<file path="src/rtl/jtpopeye_dma_pkg.sv">
// Shared constants for the Popeye sprite DMA: FSM encoding and default frame geometry.
// The object line engine imports the same package so both sides agree on the frame length.
package jtpopeye_dma_pkg;

  typedef enum logic [1:0] {
    ST_IDLE = 2'd0,
    ST_REQ  = 2'd1,
    ST_XFER = 2'd2,
    ST_REL  = 2'd3
  } dma_state_e;

  localparam logic [9:0] DEF_LEN  = 10'd640;
  localparam logic [9:0] DEF_BASE = 10'd0;

endpackage

</file>
<file path="src/rtl/jtpopeye_dma.sv">
// Sprite DMA bus master: on each VB rising edge, borrows the main Z80 bus and copies
// LEN bytes from work RAM {1'b1, AD_DMA} into the video-side object buffer.
module jtpopeye_dma
  import jtpopeye_dma_pkg::*;
#(
  parameter logic [9:0] LEN  = DEF_LEN,
  parameter logic [9:0] BASE = DEF_BASE
) (
  input  logic       clk,
  input  logic       rst_n,
  input  logic       cpu_cen,
  input  logic       VB,
  output logic       busrq_n,
  input  logic       busak_n,
  output logic       dma_cs,
  output logic [9:0] AD_DMA,
  input  logic [7:0] DD_DMA,
  output logic [9:0] obj_addr,
  output logic [7:0] obj_data,
  output logic       obj_we,
  output logic       busy,
  output logic       overrun
);

  dma_state_e r_state;
  logic       r_vbl;
  logic [9:0] r_issued;
  logic [9:0] r_captured;
  logic       r_p1_valid;
  logic       r_p2_valid;
  logic [9:0] r_p1_addr;
  logic [9:0] r_p2_addr;
  logic       w_trigger;

  assign w_trigger = VB & ~r_vbl;

  // NOTE: every register here is reset asynchronously and assigned with <= so all
  // updates in one cpu_cen step see the previous values, independent of statement order.
  always_ff @(posedge clk or negedge rst_n) begin
    if (!rst_n) begin
      r_state    <= ST_IDLE;
      r_vbl      <= 1'b0;
      r_issued   <= '0;
      r_captured <= '0;
      r_p1_valid <= 1'b0;
      r_p2_valid <= 1'b0;
      r_p1_addr  <= '0;
      r_p2_addr  <= '0;
      busrq_n    <= 1'b1;
      dma_cs     <= 1'b0;
      AD_DMA     <= BASE;
      obj_addr   <= '0;
      obj_data   <= '0;
      obj_we     <= 1'b0;
      busy       <= 1'b0;
      overrun    <= 1'b0;
    end else if (cpu_cen) begin
      r_vbl <= VB;
      if (w_trigger && r_state != ST_IDLE) overrun <= 1'b1;

      case (r_state)
        ST_IDLE: begin
          if (w_trigger) begin
            r_state <= ST_REQ;
            busrq_n <= 1'b0;
            busy    <= 1'b1;
          end
        end

        ST_REQ: begin
          // The grant edge issues the first address, so it enters the read pipe here.
          if (!busak_n) begin
            r_state    <= ST_XFER;
            dma_cs     <= 1'b1;
            AD_DMA     <= BASE;
            r_issued   <= 10'd1;
            r_captured <= '0;
            r_p1_valid <= 1'b1;
            r_p1_addr  <= '0;
            r_p2_valid <= 1'b0;
          end
        end

        ST_XFER: begin
          if (busak_n || r_captured == LEN) begin
            // Bus taken back early or frame complete: drop whatever is still in flight.
            r_state    <= ST_REL;
            busrq_n    <= 1'b1;
            dma_cs     <= 1'b0;
            obj_we     <= 1'b0;
            r_p1_valid <= 1'b0;
            r_p2_valid <= 1'b0;
          end else begin
            r_p2_valid <= r_p1_valid;
            r_p2_addr  <= r_p1_addr;
            if (r_issued < LEN) begin
              AD_DMA     <= AD_DMA + 10'd1;
              r_p1_valid <= 1'b1;
              r_p1_addr  <= r_issued;
              r_issued   <= r_issued + 10'd1;
            end else begin
              r_p1_valid <= 1'b0;
            end
            obj_we <= r_p2_valid;
            if (r_p2_valid) begin
              obj_data   <= DD_DMA;
              obj_addr   <= r_p2_addr;
              r_captured <= r_captured + 10'd1;
            end
          end
        end

        ST_REL: begin
          if (busak_n) begin
            r_state <= ST_IDLE;
            busy    <= 1'b0;
          end
        end

        default: r_state <= ST_IDLE;
      endcase
    end
  end

endmodule

</file>
<file path="config.mk">
export PLATFORM = ihp-sg13g2
export DESIGN_NAME = jtpopeye_dma
export DESIGN_NICKNAME = d
export VERILOG_FILES = /design/src/rtl/jtpopeye_dma_pkg.sv /design/src/rtl/jtpopeye_dma.sv
export SDC_FILE = /design/constraint.sdc
export NUM_CORES = 1
export LEC_CHECK = 0
export ABC_AREA = 1
export ABC_CLOCK_PERIOD_IN_PS = 3200
export BUFFER_PORTS_ARGS = -buffer_cell sg13g2_buf_2
export CELL_PAD_IN_SITES_DETAIL_PLACEMENT = 1
export CELL_PAD_IN_SITES_GLOBAL_PLACEMENT = 2
export CORE_ASPECT_RATIO = 0.8
export CORE_MARGIN = 25
export CORE_UTILIZATION = 41
export DETAILED_ROUTE_END_ITERATION = 16
export PLACE_DENSITY = 0.92
export SLEW_MARGIN = 20
export SYNTH_ARGS = -nofsm -noshare
export SYNTH_HDL_FRONTEND = slang
export SYNTH_SLANG_ARGS = --single-unit
</file>
<file path="constraint.sdc">
create_clock -name clk -period 3.2 [get_ports clk]
set_clock_uncertainty 0.05 [all_clocks]
set_input_delay 0.64 -clock clk [delete_from_list [all_inputs] [get_ports clk]]
set_output_delay 0.64 -clock clk [all_outputs]
set_load 0.05 [all_outputs]
</file>
-- Word level (Yosys, flattened, before mapping)
Cells that the tools add are included.
- equal/unequal tests: 11
- $lt $le $gt $ge: 1
- bitwise gates (word level): 3
- $add $sub $neg: 3
- multiplexer cells: 35
- reductions and logical operators: 18
- operator list (kind ; number):
    10-bit 2-to-1 mux ; 10
    10-bit case mux with 2 select lines ; 4
    10-bit by 1-bit adder with 10-bit output (second input constant) ; 3
    4-bit AND reduction ; 4
    5-bit AND reduction ; 3
    2-bit != test (second input constant) ; 7
    1-bit 2-to-1 mux ; 11
    10-bit equality test (second input constant) ; 1
    10-bit less-than comparator (second input constant) ; 1
    1-bit case mux with 2 select lines ; 5
    2-bit 2-to-1 mux ; 4
    2-bit case mux with 4 select lines ; 1
    2-bit nonzero test ; 4
    3-bit AND reduction ; 2
    2-bit equality test (second input constant) ; 2
    2-bit AND reduction ; 2
    2-bit by 1-bit equality test with 1-bit output (second input constant) ; 1
    2-bit logical NOT ; 1
    1-bit inverter ; 2
    1-bit bitwise AND ; 1
    1-bit logical AND ; 1
    1-bit logical OR ; 1
- word-level logic and storage cells: 87
- output and inout bits: 33
- bits in registers: 78

-- Depth between registers and ports, before layout
Gate-level depths: netlist (run 1).
- word-level depth: 4
- depth in mapped cells: 11

-- Worst setup path after synthesis (run 1)
No wires, ideal clock.
- kind: input -> register
- start: input busak_n
- end: register obj_addr[1]
- arrival: 1.295 ns
- stages on the path: 7
- buffers on the path: 2
- setup slack: 1.728 ns
- data required time: 3.023 ns
- setup time: 0.127 ns
- cells stage by stage: inv_1 nand2_1 nor2_1 nand2_2 buf_4 buf_4 o21ai_1
- word-level cells in the longest chain between the ends: 3
- RTL lines (element ; line ; source):
    start, declared ; jtpopeye_dma.sv:14 ; input logic busak_n,
    1-bit logical OR ; jtpopeye_dma.sv:85 ; if (busak_n || r_captured == LEN) begin
    1-bit inverter (no source line) ; -- ;
    4-bit AND reduction (no source line) ; -- ;
    end signal, assigned ; jtpopeye_dma.sv:107 ; obj_addr <= r_p2_addr;
    end, declared ; jtpopeye_dma.sv:18 ; output logic [9:0] obj_addr,
No other way between the ends.
A chain may end at the register's enable or synchronous reset.

-- Worst setup path in the final report (run 1)
- start: register r_state[1]
- end: register obj_data[5]
- word-level cells in the longest chain between the ends: 2
- RTL lines (element ; line ; source):
    start, declared ; jtpopeye_dma.sv:25 ; dma_state_e r_state;
    start signal, assigned ; jtpopeye_dma.sv:41 ; r_state <= ST_IDLE;
    start signal, assigned ; jtpopeye_dma.sv:64 ; r_state <= ST_REQ;
    start signal, assigned ; jtpopeye_dma.sv:73 ; r_state <= ST_XFER;
    2-bit equality test ; jtpopeye_dma.sv:61 ; case (r_state)
    4-bit AND reduction (no source line) ; -- ;
    end signal, assigned ; jtpopeye_dma.sv:53 ; obj_data <= '0;
    end signal, assigned ; jtpopeye_dma.sv:106 ; obj_data <= DD_DMA;
    end, declared ; jtpopeye_dma.sv:19 ; output logic [7:0] obj_data,
No other way between the ends.

==> results.yml, run 1 <==
status:
  outcome: "finished with violations"
  violations: "fanout limit"
setup_path:
  start_kind: "flip-flop"
  crit_buf_inv: 3
  r2r_start: "r_state[1]"
  worst_setup_path_end_kind: "flip-flop"
  path_max_fanout: 8
  setup.worst_path.class: "flip-flop to flip-flop"
  cp_cell_sequence: "inv_1 -> nor2_2 -> inv_1 -> nor2_1 -> nand2_2 -> buf_1 -> mux2_1"
  rrSetupSlack_ns: 1.53
  critPathMostFrequentCell: "inv_1"
  worstPathArrival_ns: 1.79
  rr_endpoint: "obj_data[5]"
  crit_family: "simple AND/OR/NAND/NOR gates"
  cpPeakStageDelay_ns: 0.26
  crit_required_ns: 3.32
  r2r_cells: 7
  slowest_stage: "nor2_1"
die:
  tap_cells: 0
  die_x_um: 190
  initial_core_util_pct: 42.1
  fp.coreArea_um2: 15300
  die_y_um: 162
  placementRows: 29
  dieArea_um2: 30800
  io_pins: 46
worst_hold_path:
  hold_path_class: "flip-flop to flip-flop"
  worst_hold_path.num_cells: 2
  hp-start: "r_p1_addr[0]"
  min_to: "r_p2_addr[0]"
cts:
  htree_num_levels: 4
  cts_sinks: 78
  cts_buffers: 17
  cts_tree: "done"
  post_cts_resized: 0
  insertion_delay_ns: 0.30
  cts_buffer_depth: 2
  clk_pin_slew_ns: 0.03
  cts_setup_buffers: 0
  hold_buffers: 0
  clockRootBuffer: "buf_8"
power:
  p_clk_share_pct: 29.2
  p_int_mw: 2.67
  swShare_pct: 26.6
  switchingPower_uw: 970
  power_frac_seq_pct: 48.5
  p_comb_share_pct: 22.3
  power-per-cell-area_nw_per_um2: 475
  finalPower_mw: 3.64
  vdd_drop_max_uv: 9130
  p_leak_nw: 477
timing:
  slew-limit-headroom_pct: 88.2
  hold_violations: 0
  period_needed_ns: 1.67
  fin_crit_sh_pct: 52.2
  drv_fanout: 1
  max_freq_ghz: 0.599
  finalMaxSlewViolations: 0
  worst_pin_slew_ns: 0.295
  rsz0062_at_grt: "no"
  finalSetupTns_ns: 0
  finalSetupViolations: 0
place:
  io_buffers: 45
  place_hpwl_um: 8950
  placed_area_um2: 6900
  place_congestion: 0.488
global_route:
  track_usage_pct: 5.46
  grt_first_pass_wirelength_um: 19200
  grt_overflow: 0
  antenna_found_initial: 0
  grt_max_degree: 17
  grt_pass1_vias: 3041
finish:
  antenna_cells: 0
  final_core_util_pct: 50.2
  area_growth_pct: 19.2
  fin_area_um2: 7660
  nFillCells: 1018
  layout-drive-gt1-share_pct: 15.8
  layout_common_cells: "dfrbpq_1 (78), nand2_1 (78), o21ai_1 (55)"
  nNetsFinal: 482
routing:
  drt-pass1-iter-count: 4
  postRouteAntennaNets: 0
  wirelength_um: 11800
  num_vias: 2709
  routedWlPerCell_um: 25.1
  vias_per_cell: 5.78
  drt_iter0_drc: 141
  drc: 0
logic_synthesis:
  synth_top_area_cell: "dfrbpq_1"
  dominantRegCellSynth: "dfrbpq_1"
  synth_cells: 388
  ys_types: 26
  synth-seq-cells: 78
  syn_area_um2: 6430
  yosys_warnings: 1
  synth_area_leaders: "dfrbpq_1 (59%), nand2_1 (8.8%), o21ai_1 (7.8%)"
  synth.yosys.seq_area_share_pct: 59.4
  syn_area_per_cell_um2: 16.6
  netlist.area_leader.share_pct: 59.4
  synth_nets: 401
job:
  maxCapViolCount: 0
## cells by family after synthesis
| group | Yosys count | synth area share (%) |
|---|---|---|
| AO/OA/AOI/OAI | 79 | 11.5 |
| XOR/XNOR | 2 | 0.451 |
| buffers and inverters | 63 | 6.55 |
| flip-flops | 78 | 59.4 |
| multiplexers | 10 | 2.82 |
| AND/OR/NAND/NOR | 156 | 19.2 |
## power by group through the flow
stage | registers (mW) | clock network (mW) | logic (mW)
2_1_floorplan | 1.95 | 0 | 0.404
3_3_place_gp | 1.77 | 0 | 0.808
3_5_place_dp | 1.78 | 0 | 0.824
4_1_cts | 1.77 | 1.08 | 0.829
5_1_grt | 1.79 | 1.12 | 0.901
6_report | 1.76 | 1.06 | 0.812
## cell usage after synthesis (3+ instances only)
| cell type | count |
|---|---|
| dfrbpq_1 | 78 |
| nand2_1 | 78 |
| o21ai_1 | 55 |
| inv_1 | 52 |
| nor2_1 | 32 |
| a21oi_1 | 17 |
| nand3_1 | 17 |
| mux2_1 | 10 |
| nor2b_1 | 7 |
| nand2b_1 | 6 |
| nor3_1 | 5 |
| nand2_2 | 4 |
| nor2_2 | 4 |
| a21o_1 | 3 |
| buf_4 | 3 |
## registers in the layout (all words and copies together) (netlist names), 2 cells and up
signal and count:
AD_DMA 10, obj_addr 10, r_captured 10, obj_data 8, r_p2_addr 10, r_p1_addr 10
r_issued 10, r_state 2
## stage by stage
step / std cells / hold slack [ns] / setup slack (ns)
6_report: 469 / 0.231 / 1.53
2_1_floorplan: 388 / 0.217 / 1.73
4_1_cts: 469 / 0.238 / 1.51
3_5_place_dp: 450 / 0.230 / 1.24
5_1_grt: 469 / 0.253 / 1.32
3_3_place_gp: 450 / 0.228 / 1.33
## routing by layer
metal	part of all wire [%]	vias to the layer above	wire length [µm]	track usage, %
Metal1	-	1462	-	-
Metal2	53	1230	6260	13.3
Metal3	46	17	5380	8.89
Metal4	1.1	0	127	0.102
Metal5	0	-	0	0
## how the worst max path moves through the flow
stage,depth (start not counted),slack (ns),startpoint,to
final,7,1.53,r_state[1],obj_data[5]
after global routing,7,1.32,r_state[1],obj_data[5]
after CTS,7,1.51,r_state[1],obj_data[5]
after detailed placement,7,1.24,busak_n,obj_data[5]
after global placement,7,1.33,busak_n,obj_data[2]
after floorplan,7,1.73,busak_n,obj_addr[1]
## cell type report
class	instances	area (µm²)	area share (%)
clock buffers	17	749	9.78
clock inverters	2	10.9	0.142
inverters	54	298	3.88
multi-input cells	247	2190	28.6
flip-flops and latches	78	3820	49.9
repair buffers	71	597	7.79
## worst reg2reg max path, stage delays in order (launching register included)
cell and delay, ns:
dfrbpq_1 0.21, inv_1 0.09, nor2_2 0.13, inv_1 0.14, nor2_1 0.26, nand2_2 0.25, buf_1 0.23, mux2_1 0.18
No activity file was read; power rests on OpenSTA's default activity.
==> run 2: changes to the inputs <==
- ABC_CLOCK_PERIOD_IN_PS: 3200 -> 1550
- CORE_UTILIZATION: 41 -> 38
- PLACE_DENSITY: 0.92 -> 0.87
- clock period: 3.2 -> 1.55 ns (I/O delays scaled with it)
==> results.yml, run 2 (synthesis results as in run 1) <==
status:
  outcome: "finished with violations"
  violations: "fanout limit"
finish:
  antenna_cells: 0
  layout_common_cells: "dfrbpq_1 (78), nand2_1 (78), o21ai_1 (55)"
  fin_area_um2: 7840
  nNetsFinal: 502
  nFillCells: 1126
  layout-drive-gt1-share_pct: 16.8
  final_core_util_pct: 47.7
  area_growth_pct: 22.0
routing:
  num_vias: 2752
  routedWlPerCell_um: 23.9
  drc: 0
  wirelength_um: 11700
  vias_per_cell: 5.63
  drt-pass1-iter-count: 4
  postRouteAntennaNets: 0
  metal4_length_um: 52
  drt_iter0_drc: 74
  wl_metal2_um: 5990
  highest_layer: "Metal4"
  wl_metal3_um: 5650
timing:
  finalMaxSlewViolations: 0
  drv_fanout: 1
  period_needed_ns: 1.40
  finalSetupTns_ns: 0
  finalSetupViolations: 0
  rsz0062_at_grt: "no"
  fin_hold_ws_ns: 0.142
  fin_crit_sh_pct: 90.5
  hold_violations: 0
  worst_pin_slew_ns: 0.229
  max_freq_ghz: 0.713
  slew-limit-headroom_pct: 90.8
global_route:
  grt_max_degree: 17
  antenna_found_initial: 0
  grt_pass1_vias: 3115
  grt_overflow: 0
  track_usage_pct: 5.06
  grt_first_pass_wirelength_um: 19200
setup_path:
  worst_setup_path_end_kind: "flip-flop"
  start_kind: "flip-flop"
  path_max_fanout: 8
  setup.worst_path.class: "flip-flop to flip-flop"
  worstPathArrival_ns: 1.52
  crit_required_ns: 1.67
cts:
  cts_sinks: 78
  cts_tree: "done"
  htree_num_levels: 4
  clockRootBuffer: "buf_8"
  cts_buffers: 17
  insertion_delay_ns: 0.30
  cts_buffer_depth: 2
  post_cts_resized: 0
  clk_pin_slew_ns: 0.03
worst_hold_path:
  hold_path_class: "input pin to flip-flop"
place:
  placed_area_um2: 7040
  place_hpwl_um: 8980
  place_congestion: 0.470
  io_buffers: 45
die:
  fp.coreArea_um2: 16400
  dieArea_um2: 32500
  die_x_um: 195
  placementRows: 30
  initial_core_util_pct: 39.1
  tap_cells: 0
  die_y_um: 166
  io_pins: 46
power:
  power-per-cell-area_nw_per_um2: 967
  p_leak_nw: 539
  finalPower_mw: 7.59
  vdd_drop_max_uv: 10700
job:
  maxCapViolCount: 0
==> run 2: routing by layer <==
| metal | global-route usage [%] | vias to the layer above |
|---|---|---|
| Metal5 | 0 | - |
| Metal4 | 0 | 0 |
| Metal1 | - | 1506 |
| Metal3 | 8.91 | 6 |
| Metal2 | 11.6 | 1240 |
==> run 2: path summary, 6_finish.rpt <==
check,startpoint,end,slack [ns],depth (start not counted)
max in group asynchronous,rst_n,r_p1_addr[0],0.81,3
worst min register to register,r_p1_addr[1],r_p2_addr[1],0.21,2
min in group asynchronous,rst_n,r_p2_addr[9],0.20,1
worst max register to register,r_state[0],AD_DMA[9],0.15,9
worst min-delay path,VB,r_vbl,0.14,3
worst max-delay path,r_state[0],AD_DMA[9],0.15,9
==> run 2: metrics by stage <==
stage | setup WS [ns] | std cells
2_1_floorplan | 0.347 | 388
3_3_place_gp | 0.200 | 464
3_5_place_dp | 0.141 | 464
4_1_cts | 0.125 | 483
5_1_grt | 0.0102 | 489
6_report | 0.148 | 489
==> run 2: cell type report <==
| type | instances | area [µm²] | area share, % |
|---|---|---|---|
| clock buffers | 17 | 749 | 9.55 |
| flip-flops and latches | 78 | 3820 | 48.7 |
| repair buffers | 91 | 777 | 9.90 |
| clock inverters | 2 | 10.9 | 0.139 |
| multi-input cells | 247 | 2190 | 27.9 |
| inverters | 54 | 298 | 3.79 |
==> run 2: worst max-delay path: stages, from the launching register on <==
cell and delay [ns]:
dfrbpq_1 0.23, xor2_1 0.19, nand2_1 0.09, nor2_2 0.11
nand2_2 0.09, a21oi_2 0.15, buf_2 0.17, nand2_1 0.06
nand2b_1 0.05, nor2b_1 0.09
==> run 2: what timing repair did <==
item	CTS	global route
hold buffers	0	0
endpoints found under the setup margin	0	3
setup buffers	0	6
==> run 2: report_power, final <==
| group | switching (mW) | internal (mW) | total, mW |
|---|---|---|---|
| sequential | 0.176 | 3.46 | 3.64 |
| clock | 0.646 | 1.55 | 2.19 |
| combinational | 1.20 | 0.554 | 1.75 |
==> run 3: changes to the inputs <==
- CORE_UTILIZATION: 38 -> 30
- PLACE_DENSITY: 0.87 -> 0.72
==> results.yml, run 3 (synthesis results as in run 1) <==
status:
  outcome: "finished with violations"
  violations: "fanout limit"
timing:
  hold_violations: 0
  period_needed_ns: 1.38
  slew-limit-headroom_pct: 89.1
  max_freq_ghz: 0.726
  finalSetupViolations: 0
  fin_hold_ws_ns: 0.150
  finalMaxSlewViolations: 0
  setup_slack_ns: 0.173
  finalSetupTns_ns: 0
  drv_fanout: 1
  fin_crit_sh_pct: 88.9
  worst_pin_slew_ns: 0.273
  rsz0062_at_grt: "no"
setup_path:
  worst_setup_path_end_kind: "flip-flop"
  path_max_fanout: 7
  worstPathArrival_ns: 1.50
  start_kind: "flip-flop"
  rr_endpoint: "obj_data[7]"
  crit_required_ns: 1.67
  r2r_start: "r_state[1]"
  r2r_cells: 7
  rrSetupSlack_ns: 0.17
  setup.worst_path.class: "flip-flop to flip-flop"
global_route:
  grt_max_degree: 17
  grt_pass1_vias: 3163
  track_usage_pct: 4.66
  antenna_found_initial: 0
  grt_first_pass_wirelength_um: 20800
  grt_overflow: 0
finish:
  nNetsFinal: 495
  layout_common_cells: "dfrbpq_1 (78), nand2_1 (78), o21ai_1 (55)"
  final_core_util_pct: 37.1
  antenna_cells: 0
  layout-drive-gt1-share_pct: 16.2
  area_growth_pct: 21.0
power:
  vdd_drop_max_uv: 15800
  power-per-cell-area_nw_per_um2: 974
  finalPower_mw: 7.58
  p_leak_nw: 830
die:
  dieArea_um2: 38700
  die_y_um: 181
  io_pins: 46
  placementRows: 34
  tap_cells: 0
  die_x_um: 214
  initial_core_util_pct: 30.7
  fp.coreArea_um2: 21000
routing:
  drc: 0
  vias_per_cell: 5.76
  drt_iter0_drc: 89
  num_vias: 2777
  wirelength_um: 12600
  postRouteAntennaNets: 0
  routedWlPerCell_um: 26.1
  drt-pass1-iter-count: 4
cts:
  clk_pin_slew_ns: 0.03
  hold_buffers: 0
  cts_setup_buffers: 0
  post_cts_resized: 0
  cts_buffer_depth: 2
  cts_buffers: 17
  htree_num_levels: 4
  cts_sinks: 78
  clockRootBuffer: "buf_8"
  insertion_delay_ns: 0.29
  cts_tree: "done"
place:
  place_congestion: 0.533
  io_buffers: 45
  place_ws_ns: 0.136
  place_hpwl_um: 9840
worst_hold_path:
  worst_hold_path.num_cells: 3
  min_to: "r_vbl"
  hold_path_class: "input pin to flip-flop"
  hp-start: "VB"
job:
  maxCapViolCount: 0
-- run 3: per-stage QoR --
step           instances  cell area [µm²]
6_report             482             7780
4_1_cts              482             7780
3_5_place_dp         463             7020
5_1_grt              482             7780
3_3_place_gp         463             7020
2_1_floorplan        388             6430
-- run 3: area by class of cell --
type	instances	area, µm²
clock buffers	17	749
clock inverters	2	10.9
fillers	1465	13200
inverters	54	298
multi-input cells	247	2190
flip-flops and latches	78	3820
repair buffers	84	713
-- run 3: layer usage --
metal / GRT usage (%) / up-vias / wire length (µm) / share of wire, %
Metal5: 0 / - / 14 / 0.11
Metal4: 0 / 2 / 39 / 0.31
Metal3: 8.43 / 14 / 6410 / 51
Metal2: 10.4 / 1258 / 6140 / 49
Metal1: - / 1503 / - / -
-- run 3: worst max-delay path by stage --
stage               start           end  slack [ns]
3_5_place_dp      busak_n   obj_data[7]        0.14
2_1_floorplan   AD_DMA[2]     AD_DMA[9]        0.35
3_3_place_gp      busak_n     AD_DMA[5]        0.18
5_1_grt        r_state[1]  r_p1_addr[2]       0.007
4_1_cts        r_state[1]  r_p1_addr[2]        0.13
6_report       r_state[1]   obj_data[7]        0.17
-- run 3: power by group --
part           internal [mW]  switching (mW)
Clock                   1.55           0.656
Combinational          0.530            1.20
Sequential              3.46           0.178
Total                   5.54            2.04
-- run 3: worst max-delay path: stages (launching register included) --
cell and delay (ns):
dfrbpq_1 0.21, inv_1 0.08, nor2_2 0.15, inv_1 0.14
nor2_1 0.13, nand2_2 0.14, buf_1 0.18, mux2_1 0.17
